$ cat src/rtl/uart_cmd_parser.sv
// Decodes SYNC/ADDR/DATA_HI/DATA_LO/CHK register-write frames from the UART receiver,
// strobes accepted writes into the PID register file and offers an ACK/NAK byte back.
module uart_cmd_parser #(
  parameter logic [7:0] SYNC_BYTE   = 8'hA5,
  parameter int         NUM_REGS    = 16,
  parameter int         TIMEOUT_CYC = 1000000,
  parameter logic [7:0] ACK_BYTE    = 8'h06,
  parameter logic [7:0] NAK_BYTE    = 8'h15
) (
  input  logic        clk,
  input  logic        reset,
  input  logic [7:0]  rx_data,
  input  logic        rx_valid,
  input  logic        rx_framing_error,
  output logic        wr_en,
  output logic [7:0]  wr_addr,
  output logic [15:0] wr_data,
  output logic [7:0]  tx_data,
  output logic        tx_valid,
  input  logic        tx_ready,
  output logic [7:0]  err_count
);

  localparam int               CNT_W    = (TIMEOUT_CYC > 2) ? $clog2(TIMEOUT_CYC) : 1;
  localparam logic [CNT_W-1:0] CNT_LAST = CNT_W'(TIMEOUT_CYC - 1);
  localparam logic [8:0]       NREGS    = 9'(NUM_REGS);

  typedef enum logic [2:0] {IDLE, S_ADDR, S_DHI, S_DLO, S_CHK} state_t;

  state_t           state_q, state_d;
  logic [CNT_W-1:0] cnt_q;
  logic [7:0]       addr_p0, dhi_p0, dlo_p0;
  logic [7:0]       sum_p0;
  logic             in_frame, byte_ok, abort, timeout, frame_done, frame_good;

  function automatic logic [7:0] sat_inc(input logic [7:0] v);
    return (v == 8'hFF) ? v : v + 8'd1;
  endfunction

  always_ff @(posedge clk or posedge reset) begin
    if (reset) state_q <= IDLE;
    else       state_q <= state_d;
  end

  always_comb begin
    in_frame   = (state_q != IDLE);
    byte_ok    = rx_valid && !rx_framing_error;
    abort      = in_frame && rx_framing_error;
    // A byte arriving on the last allowed cycle keeps the frame alive.
    timeout    = in_frame && !rx_valid && !rx_framing_error && (cnt_q == CNT_LAST);
    sum_p0     = addr_p0 + dhi_p0 + dlo_p0;
    frame_done = (state_q == S_CHK) && byte_ok;
    frame_good = (sum_p0 == rx_data) && ({1'b0, addr_p0} < NREGS);
    state_d    = state_q;
    case (state_q)
      IDLE:    if (rx_valid && rx_data == SYNC_BYTE) state_d = S_ADDR;
      S_ADDR:  if (byte_ok) state_d = S_DHI;
      S_DHI:   if (byte_ok) state_d = S_DLO;
      S_DLO:   if (byte_ok) state_d = S_CHK;
      S_CHK:   if (byte_ok) state_d = IDLE;
      default: state_d = IDLE;
    endcase
    if (abort || timeout) state_d = IDLE;
  end

  // Stage p0: capture frame fields as they arrive
  always_ff @(posedge clk) begin
    if (byte_ok) begin
      case (state_q)
        S_ADDR:  addr_p0 <= rx_data;
        S_DHI:   dhi_p0  <= rx_data;
        S_DLO:   dlo_p0  <= rx_data;
        default: ;
      endcase
    end
  end

  always_ff @(posedge clk or posedge reset) begin
    if (reset) begin
      cnt_q <= '0;
    end else if (rx_valid || !in_frame || abort || timeout) begin
      cnt_q <= '0;
    end else begin
      cnt_q <= cnt_q + 1'b1;
    end
  end

  // Stage p1: write strobe, response and error bookkeeping
  always_ff @(posedge clk or posedge reset) begin
    if (reset) begin
      wr_en     <= 1'b0;
      wr_addr   <= '0;
      wr_data   <= '0;
      tx_data   <= '0;
      tx_valid  <= 1'b0;
      err_count <= '0;
    end else begin
      wr_en <= frame_done && frame_good;
      if (frame_done && frame_good) begin
        wr_addr <= addr_p0;
        wr_data <= {dhi_p0, dlo_p0};
      end
      if (frame_done) begin
        tx_valid <= 1'b1;
        tx_data  <= frame_good ? ACK_BYTE : NAK_BYTE;
      end else if (tx_valid && tx_ready) begin
        tx_valid <= 1'b0;
      end
      if ((frame_done && !frame_good) || abort || timeout)
        err_count <= sat_inc(err_count);
    end
  end

endmodule

$ cat config.mk
export PLATFORM = ihp-sg13g2
export DESIGN_NAME = uart_cmd_parser
export DESIGN_NICKNAME = d
export VERILOG_FILES = /design/src/rtl/uart_cmd_parser.sv
export SDC_FILE = /design/constraint.sdc
export NUM_CORES = 1
export LEC_CHECK = 0
export ABC_AREA = 1
export BUFFER_PORTS_ARGS = -buffer_cell sg13g2_buf_2
export CORE_UTILIZATION = 29
export CTS_CLUSTER_SIZE = 7
export DETAILED_ROUTE_END_ITERATION = 10
export PLACE_DENSITY = 0.45
export SYNTH_ARGS = -nofsm -noshare
export SYNTH_HDL_FRONTEND = slang
export SYNTH_SLANG_ARGS = --single-unit
$ cat constraint.sdc
create_clock -name clk -period 3.27 [get_ports clk]
set_input_delay 0.327 -clock clk [delete_from_list [all_inputs] [get_ports clk]]
set_output_delay 0.327 -clock clk [all_outputs]
set_load 0.01 [all_outputs]
==> metrics, run 1 <==
outcome finished, violations left; failing checks fanout limit; design area 8967 µm²; cell taking the most area after synthesis dfrbpq_1; maxcap violations 0; Final WS setup 0.8960 ns; pwr/cell area 425.4 nW/µm²; DRC 0; GRT Total Usage between 4 and 5%; pre-CTS worst setup slack about 0.88 ns; via count 3,113; Initial Util 29.39%; I/O Pins 55; ys flop type dfrbpq_1; Die H ~200 µm; Worst slew margin 85.58%; post-synthesis sequential area ratio 55.01%; Hold Path Class in -> reg; initial antenna violation count 0; Sequential cell area 4115 µm²; Min-Delay Startpoint tx_ready; fin cells 577; Post-CTS Resized 0; synthesis-to-layout area growth 19.86%; postcts setup bufs 0; multi-input logic area 2916 µm²; Critical R2R Launch addr_p0[0]; Core ar. 25,450 µm²; Sink Count 84; Mapped Cells ~460; VDD IR-drop max about 4.2 mV; final worst-path cycle share 72.60%; routed vias/inst 5.395; largest cells by area after synthesis dfrbpq_1 (55%), nand2_1 (7.8%), xnor2_1 (4.7%); Tot Pwr 3.815 mW; Max Freq 0.4212 GHz; synth cell count leaders dfrbpq_1 (84), nand2_1 (80), inv_1 (48); Final #Nets 580; placed inst area 8152 µm²; Routed wire per std cell 23.53 µm; max-fanout violation count 1; FP Rows 42; WP data required approximately 3.4 ns; Fillers between 1,500 and 2,000; diode count 0; HPWL after detailed placement 10,760 µm; Synth top area share 55.01%; # H-tree levels 4; fin crit period 2.374 ns; endpoints failing setup 0; CTS Buffer Depth 2; Synth Cell Area 7481 µm²; DRT Pass-1 Iters 6; crit path cell chain nor2_1, o21ai_1, nand3_1, o21ai_1, nand2_1, nand2_2, nand2_2, nand2_2, nand2_2, nand2_2, nand2_2, nand2_2, nand2b_2, nand2_1, nand3_1, nor2_2, buf_1, buf_1, buf_1, nor2_1, a21oi_1; skew final 0.002865 ns; largest net degree at the start of global routing 17; critical path class reg -> reg; CTS tree done; RSZ-0062 raised after global routing no; CTS Hold Bufs 0; CP max FO 8; WL final 13,580 µm; gpl congestion 0.4882; vias in the first global route 3,240; layout cell share with drive strength beyond 1 16.98%; number of synthesis warnings 1; Critical path origin addr_p0[0]; FF+latch count, synth 84; IO buf count 50; Clk Latency, worst-skew pair 0.29 ns; first-pass GRT wire length 21,430 µm; final core utilization between 30% and 40%; Routed Antenna Nets 0; Placed Cells 548; clock transition at the registers of the reported paths ~0.030 ns; final hold violations 0; endpoint class of the critical path flip-flop; Tightest Pin Transition 0.3616 ns; slowest CP cell dfrbpq_1; Netlist cell types 28; CTS root buf buf_8; Final Hold Slack 0.1663 ns; setup TNS 0 ns; Most common cell on crit path nand2_2; crit-path max cell delay 0.20 ns; die area 38,260 µm²; Worst Setup Start Kind flip-flop; Die Width 195.6 µm; Syn Area/Cell 16.16 µm²; arrival time worst endpoint 2.54 ns; Well Taps 0; total grt overflow 0; count leader, synth dfrbpq_1; Pleak around 1100 nW; TritonCTS buffer count 17; Slew Limit Fails 0; DR iter-0 viols 162
-- flip-flops by register name, summed over array words and instances (netlist names) --
signal / cells
addr_p0: 8
wr_en: 1
dhi_p0: 8
state_q: 3
tx_data: 3
cnt_q: 20
dlo_p0: 8
err_count: 8
wr_addr: 8
wr_data: 16
tx_valid: 1
-- report_power, final --
group	switching, mW	total, mW	internal [mW]
Clock	0.343	1.09	0.742
Sequential	0.104	1.75	1.65
Combinational	0.532	0.975	0.443
Total	0.979	3.81	2.83
-- worst max-delay path: cells and delay by family, from the launching register on --
family                 cells  cell delay (ns)
flip-flops                 1             0.20
buffers and inverters      3             0.56
AO/OA/AOI/OAI              3             0.37
AND/OR/NAND/NOR           15             1.11
-- cell families (layout without fill, tap and decap cells) --
| family | Yosys count | in the layout | share of synthesized area, % |
|---|---|---|---|
| muxes | 7 | 7 | 1.698 |
| AOI/OAI and AO/OA | 56 | 56 | 6.937 |
| and+or+nand+nor | 214 | 214 | 23.94 |
| other | 2 | 28 | 0.1940 |
| DFF | 84 | 84 | 55.01 |
| buffers and inverters | 67 | 155 | 5.821 |
| xor gates and xnor gates | 33 | 33 | 6.403 |
-- metal layers --
metal   up-vias  global-route usage, %  wire length [µm]
Metal5        -                      0                 0
Metal4        0                      0               202
Metal3       21                  7.780              5802
Metal2     1355                  12.63              7575
Metal1     1737                      -                 -
-- final timing paths --
path	end	slack [ns]	cells after the start
setup / recovery	wr_data[14]	0.90	21
hold / removal	tx_valid	0.17	2
setup reg to reg	wr_data[14]	0.90	21
hold reg to reg	wr_addr[5]	0.27	1
max in group asynchronous	wr_data[6]	2.25	5
min in group asynchronous	err_count[7]	0.27	2
-- area by class of cell --
cell class	instances	area share (%)
Timing Repair Buffer	73	6.920
Tie cell	28	2.266
Inverter	53	3.319
Clock inverter	12	0.7285
Multi-Input combinational cell	310	32.52
Sequential cell	84	45.89
Clock buffer	17	8.357
-- cell usage in the layout (no fill, tap or decap) --
cell type  instances
buf_8              1
nor2_1            43
nand2b_2           1
a21o_1             3
buf_16            16
nand2_1           80
nand4_1            3
dfrbpq_1          84
xor2_1             9
nand2_2           17
inv_1             60
tielo              4
nor2_2             3
o21ai_1           38
buf_2             50
and2_1             1
nor2b_2            5
nor3_1            21
nor2b_1            8
tiehi             24
nand3b_1           1
xnor2_1           24
buf_1             23
nand2b_1           6
nor4_1             2
nand3_1           23
mux2_1             7
a21oi_1           15
inv_2              5
Note: power is estimated with default switching activity, not from simulation.
==> run 2: changes to the inputs <==
==> constraint.sdc (replaced) <==
create_clock -name clk -period 2.4 [get_ports clk]
set_input_delay 0.24 -clock clk [delete_from_list [all_inputs] [get_ports clk]]
set_output_delay 0.24 -clock clk [all_outputs]
set_load 0.01 [all_outputs]
==> run 2 against run 1 <==
The flow still finishes with violations (fanout limit). Sequential share of layout area decreased by 0.083 points. Maximum frequency increased by 12%. Clock-buffer cell count unchanged. Critical endpoint is now wr_data[1].
==> metrics, run 2 (synthesis results as in run 1) <==
outcome finished, violations left; failing checks fanout limit; Hold Crit Depth 2 (unchanged); internal power 3.862 mW (+36%); switching share of power 25.77% (+0.099 points); arrival time worst endpoint 2.30 ns (-0.24 ns); initial antenna violation count 0 (unchanged); fin crit period 2.115 ns (-0.2593 ns); slowest CP cell dfrbpq_1; Critical R2R Launch addr_p0[0]; CTS tree done; final core utilization 35.29% (+0.064 points); design area 8983 µm² (+0.18%); Post-CTS Resized 0 (unchanged); final worst-path cycle share 88.11% (+16 points); via count 3,105 (-0.26%); hold worst-path end tx_valid; Register-to-Register Path Depth 20 (-4.8%); Die H 195.6 µm (unchanged); GRT Total Usage 5.126% (+0.16 points); vias in the first global route 3,371 (+4.0%); endpoints failing setup 0 (unchanged); VDD IR-drop max 10.65 mV (+160%); routed vias/inst 5.363 (-0.60%); Initial Util 29.39% (unchanged); maxcap violations 0 (unchanged); gpl congestion 0.4884 (about the same); Crit path max-delay family simple AND/OR/NAND/NOR gates; Sink Count 84 (unchanged); Clk Latency, worst-skew pair 0.30 ns (about the same); I/O Pins 55 (unchanged); setup TNS 0 ns (unchanged); first-pass GRT wire length 22,080 µm (+3.1%); Tightest Pin Transition 0.3119 ns (-0.04974 ns); max-fanout violation count 1 (unchanged); DRC 0 (unchanged); Gate power share 25.5% (about the same); CTS Buffer Depth 2 (unchanged); Biggest register cnt_q; Seq pwr share 45.9% (about the same); skew final 0.01420 ns (+0.01133 ns); FP Rows 42 (unchanged); most common cell after layout, fill and taps aside dfrbpq_1; # H-tree levels 4 (unchanged); Worst slew margin 87.56% (+2.0 points); Slew Limit Fails 0 (unchanged); Min-Delay Startpoint tx_ready; max FFs per register 20 (unchanged); Max Freq 0.4729 GHz (+12%); Worst Setup Start Kind flip-flop; layout cell share with drive strength beyond 1 17.10% (+0.11 points); DRT Pass-1 Iters 4 (-2); WL final 13,920 µm (+2.5%); CTS root buf buf_8; DR iter-0 viols 109 (-33%); die area 38,260 µm² (unchanged); pwr/cell area 579.4 nW/µm² (+36%); CTS Hold Bufs 0 (unchanged); R2R Path End wr_data[1]; reg2reg setup slack 0.29 ns (-0.61 ns); Regs by FF count cnt_q x20, wr_data x16; Most common cell on crit path nand2_2; TritonCTS buffer count 17 (unchanged); Well Taps 0 (unchanged); Routed Antenna Nets 0 (unchanged); Hold Path Class in -> reg; buffer and inverter count on the worst path 2 (-1); Final #Nets 582 (+0.34%); NetSw 1.341 mW (+37%); final hold violations 0 (unchanged); WP data required 2.58 ns (-0.86 ns); Tot Pwr 5.205 mW (+36%); CP max FO 7 (-1); placed inst area 8168 µm² (+0.20%); endpoint class of the critical path flip-flop; most frequent cells in the layout dfrbpq_1 (84), nand2_1 (80), inv_1 (60); Routed wire per std cell 24.03 µm (+2.1%); HPWL after detailed placement 10,950 µm (+1.8%); postcts setup bufs 0 (unchanged); diode count 0 (unchanged); critical path class reg -> reg; crit-path max cell delay 0.20 ns (about the same); synthesis-to-layout area growth 20.08%; largest net degree at the start of global routing 17 (unchanged); clock transition at the registers of the reported paths 0.03 ns (about the same); Clock power frac 28.6% (about the same); Core ar. 25,450 µm² (unchanged); RSZ-0062 raised after global routing no; IO buf count 50 (unchanged); total grt overflow 0 (unchanged); Pleak 1070 nW (-1.0%); Die Width 195.6 µm (unchanged); crit path cell chain nor2_1, o21ai_1, nand3_1, o21ai_1, nand2_1, nand2_2, nand2_2, nand2_2, nand2_2, nand2_2, nand2_2, nand2_2, nand2b_2, nand2_1, nand3_1, nor2_2, buf_1, buf_1, nor2_1, a21oi_1
## run 2: worst max path at each step
stage	end	slack, ns	cells past startpoint	from
after floorplan	wr_addr[3]	0.71	18	dhi_p0[1]
after global placement	wr_data[0]	0.36	19	addr_p0[0]
after detailed placement	wr_data[1]	0.25	20	dhi_p0[0]
after CTS	wr_data[1]	0.23	20	dhi_p0[0]
after global routing	wr_data[1]	0.02	21	dhi_p0[1]
final	wr_data[1]	0.29	20	addr_p0[0]
## run 2: stage by stage
stage / setup WS [ns] / cells / hold slack (ns)
floorplan: 0.7055 / 489 / 0.2579
global placement: 0.3627 / 550 / 0.2666
detailed placement: 0.2468 / 550 / 0.2693
CTS: 0.2340 / 579 / 0.05931
global route: 0.02403 / 579 / 0.02900
finish: 0.2853 / 579 / 0.07438
## run 2: layout make-up
| type | count | area [µm²] |
|---|---|---|
| Clock inverter | 12 | 65.32 |
| Timing Repair Buffer | 75 | 636.9 |
| Multi-Input combinational cell | 310 | 2916 |
| Fill cell | 1675 | 16470 |
| Inverter | 53 | 297.6 |
| Tie cell | 28 | 203.2 |
| Sequential cell | 84 | 4115 |
| Clock buffer | 17 | 749.3 |
## run 2: power groups by stage
stage	sequential (mW)	combinational (mW)	clock [mW]
floorplan	2.38	1.08	0
global placement	2.40	1.32	0
detailed placement	2.41	1.34	0
CTS	2.39	1.34	1.53
global route	2.42	1.49	1.58
finish	2.39	1.33	1.49
## run 2: per-layer routing
metal,track usage (%),up-vias,wire [µm]
Metal3,8.154,31,5969
Metal2,12.87,1342,7858
Metal5,0,-,6
Metal1,-,1730,-
Metal4,0,2,81
==> run 3: changes to the inputs <==
==> constraint.sdc (replaced) <==
create_clock -name clk -period 2.65 [get_ports clk]
set_input_delay 0.265 -clock clk [delete_from_list [all_inputs] [get_ports clk]]
set_output_delay 0.265 -clock clk [all_outputs]
set_load 0.01 [all_outputs]
==> run 3 against run 2 <==
Worst hold slack improved by 0.030 ns. Sequential power is 9.6% lower. First-iteration DRC count grew 73%. Design area about the same. Flip-flop and latch count stayed put. Via count is the same. Sequential share of layout area is essentially flat. Critical path depth did not move. Critical path type unchanged. Largest power group unchanged. The run still ends with fanout limit unresolved. Die area is the same.
==> metrics, run 3 (synthesis results as in run 1) <==
outcome finished, violations left; failing checks fanout limit; Max Freq 0.4687 GHz (-0.90%); Well Taps 0 (unchanged); HPWL after detailed placement 10,630 µm (-2.9%); DR iter-0 viols 189 (+73%); Final Hold Slack 0.1041 ns (+0.02969 ns); GRT Total Usage 5.008% (-0.12 points); critical path class reg -> reg; Gate power share 25.5% (about the same); endpoints failing setup 0 (unchanged); Critical path origin addr_p0[0]; design area 8981 µm² (about the same); Post-CTS Resized 0 (unchanged); total grt overflow 0 (unchanged); Clk Latency, worst-skew pair 0.30 ns (about the same); Hold Path Class in -> reg; fin crit period 2.134 ns (+0.01910 ns); WP data required 2.82 ns (+0.24 ns); WL final 13,510 µm (-2.9%); clock transition at the registers of the reported paths 0.03 ns (about the same); Regs by FF count cnt_q x20, wr_data x16; Routed wire per std cell 23.32 µm (-2.9%); CTS Buffer Depth 2 (unchanged); CP max FO 8 (+1); Clock power frac 28.4% (-0.2 points); IO buf count 50 (unchanged); RSZ-0062 raised after global routing no; diode count 0 (unchanged); Final WS setup 0.5162 ns (+0.2309 ns); maxcap violations 0 (unchanged); Min-Delay Startpoint tx_ready; endpoint class of the critical path flip-flop; VDD IR-drop max 11.82 mV (+11%); initial antenna violation count 0 (unchanged); via count 3,105 (unchanged); Tightest Pin Transition 0.3807 ns (+0.06882 ns); internal power 3.498 mW (-9.4%); Die Width 195.6 µm (unchanged); die area 38,260 µm² (unchanged); switching share of power 25.56% (-0.21 points); R2R Path End wr_data[14]; fin cells 579 (unchanged); CP Capture Point wr_data[14]; most common cell after layout, fill and taps aside dfrbpq_1; postcts setup bufs 0 (unchanged); arrival time worst endpoint 2.30 ns (about the same); DRC 0 (unchanged); CTS tree done; Hold Crit Depth 2 (unchanged); # H-tree levels 4 (unchanged); Routed Antenna Nets 0 (unchanged); first-pass GRT wire length 21,360 µm (-3.3%); FP Rows 42 (unchanged); Seq pwr share 46.0% (about the same); Worst slew margin 84.82% (-2.7 points); most frequent cells in the layout dfrbpq_1 (84), nand2_1 (80), inv_1 (60); CTS root buf buf_8; Worst Setup Start Kind flip-flop; Initial Util 29.39% (unchanged); Placed Cells 550 (unchanged); placed inst area 8167 µm² (about the same); TritonCTS buffer count 17 (unchanged); Biggest register cnt_q; vias in the first global route 3,282 (-2.6%); Critical R2R Launch addr_p0[0]; setup TNS 0 ns (unchanged); gpl congestion 0.4882 (about the same); Final #Nets 582 (unchanged); NetSw 1.202 mW (-10%); Tot Pwr 4.701 mW (-9.7%); Register-to-Register Path Depth 20 (unchanged); pre-CTS worst setup slack 0.4933 ns (+0.2465 ns); pwr/cell area 523.4 nW/µm² (-9.7%); final hold violations 0 (unchanged); layout cell share with drive strength beyond 1 16.93% (-0.17 points); Die H 195.6 µm (unchanged); Slew Limit Fails 0 (unchanged); max-fanout violation count 1 (unchanged); synthesis-to-layout area growth 20.06% (about the same); routed vias/inst 5.363 (unchanged); final worst-path cycle share 80.52% (-7.6 points); CTS Hold Bufs 0 (unchanged); max FFs per register 20 (unchanged); skew final 0.005427 ns (-0.008773 ns); reg2reg setup slack 0.52 ns (+0.23 ns); final core utilization 35.29% (about the same); DRT Pass-1 Iters 4 (unchanged); I/O Pins 55 (unchanged); Core ar. 25,450 µm² (unchanged); Sink Count 84 (unchanged); largest net degree at the start of global routing 17 (unchanged); Pleak 1075 nW (+0.40%)
run 3: worst min-delay path by stage:
stage / endpoint
after global placement: wr_addr[7]
final: tx_valid
after global routing: tx_valid
after detailed placement: wr_addr[6]
after CTS: tx_valid
after floorplan: cnt_q[0]
run 3: critical path, stage by stage, from the launching register on:
cell and delay [ns]:
dfrbpq_1 0.21, nor2_1 0.06, o21ai_1 0.12, nand3_1 0.18
o21ai_1 0.19, nand2_1 0.09, nand2_2 0.05, nand2_2 0.05
nand2_2 0.05, nand2_2 0.06, nand2_2 0.05, nand2_2 0.07
nand2_2 0.04, nand2b_2 0.04, nand2_1 0.03, nand3_1 0.13
nor2_2 0.11, buf_1 0.16, buf_1 0.19, nor2_1 0.06
a21oi_1 0.06
run 3: power by group through the flow:
stage,logic [mW],registers (mW),clock network [mW]
floorplan,0.976,2.16,0
global placement,1.20,2.18,0
detailed placement,1.21,2.18,0
CTS,1.21,2.16,1.37
global route,1.36,2.19,1.42
finish,1.20,2.16,1.34
run 3: metal layers:
| layer | GRT usage [%] | wire, µm |
|---|---|---|
| Metal3 | 8.154 | 5959 |
| Metal2 | 12.24 | 7271 |
| Metal5 | 0 | 0 |
| Metal4 | 0.08108 | 274 |
run 3: final cells by class:
class	count	area [µm²]
Clock buffer	17	749.3
Clock inverter	12	65.32
Fill cell	1652	16470
Inverter	53	297.6
Multi-Input combinational cell	310	2916
Sequential cell	84	4115
Tie cell	28	203.2
Timing Repair Buffer	75	635.0
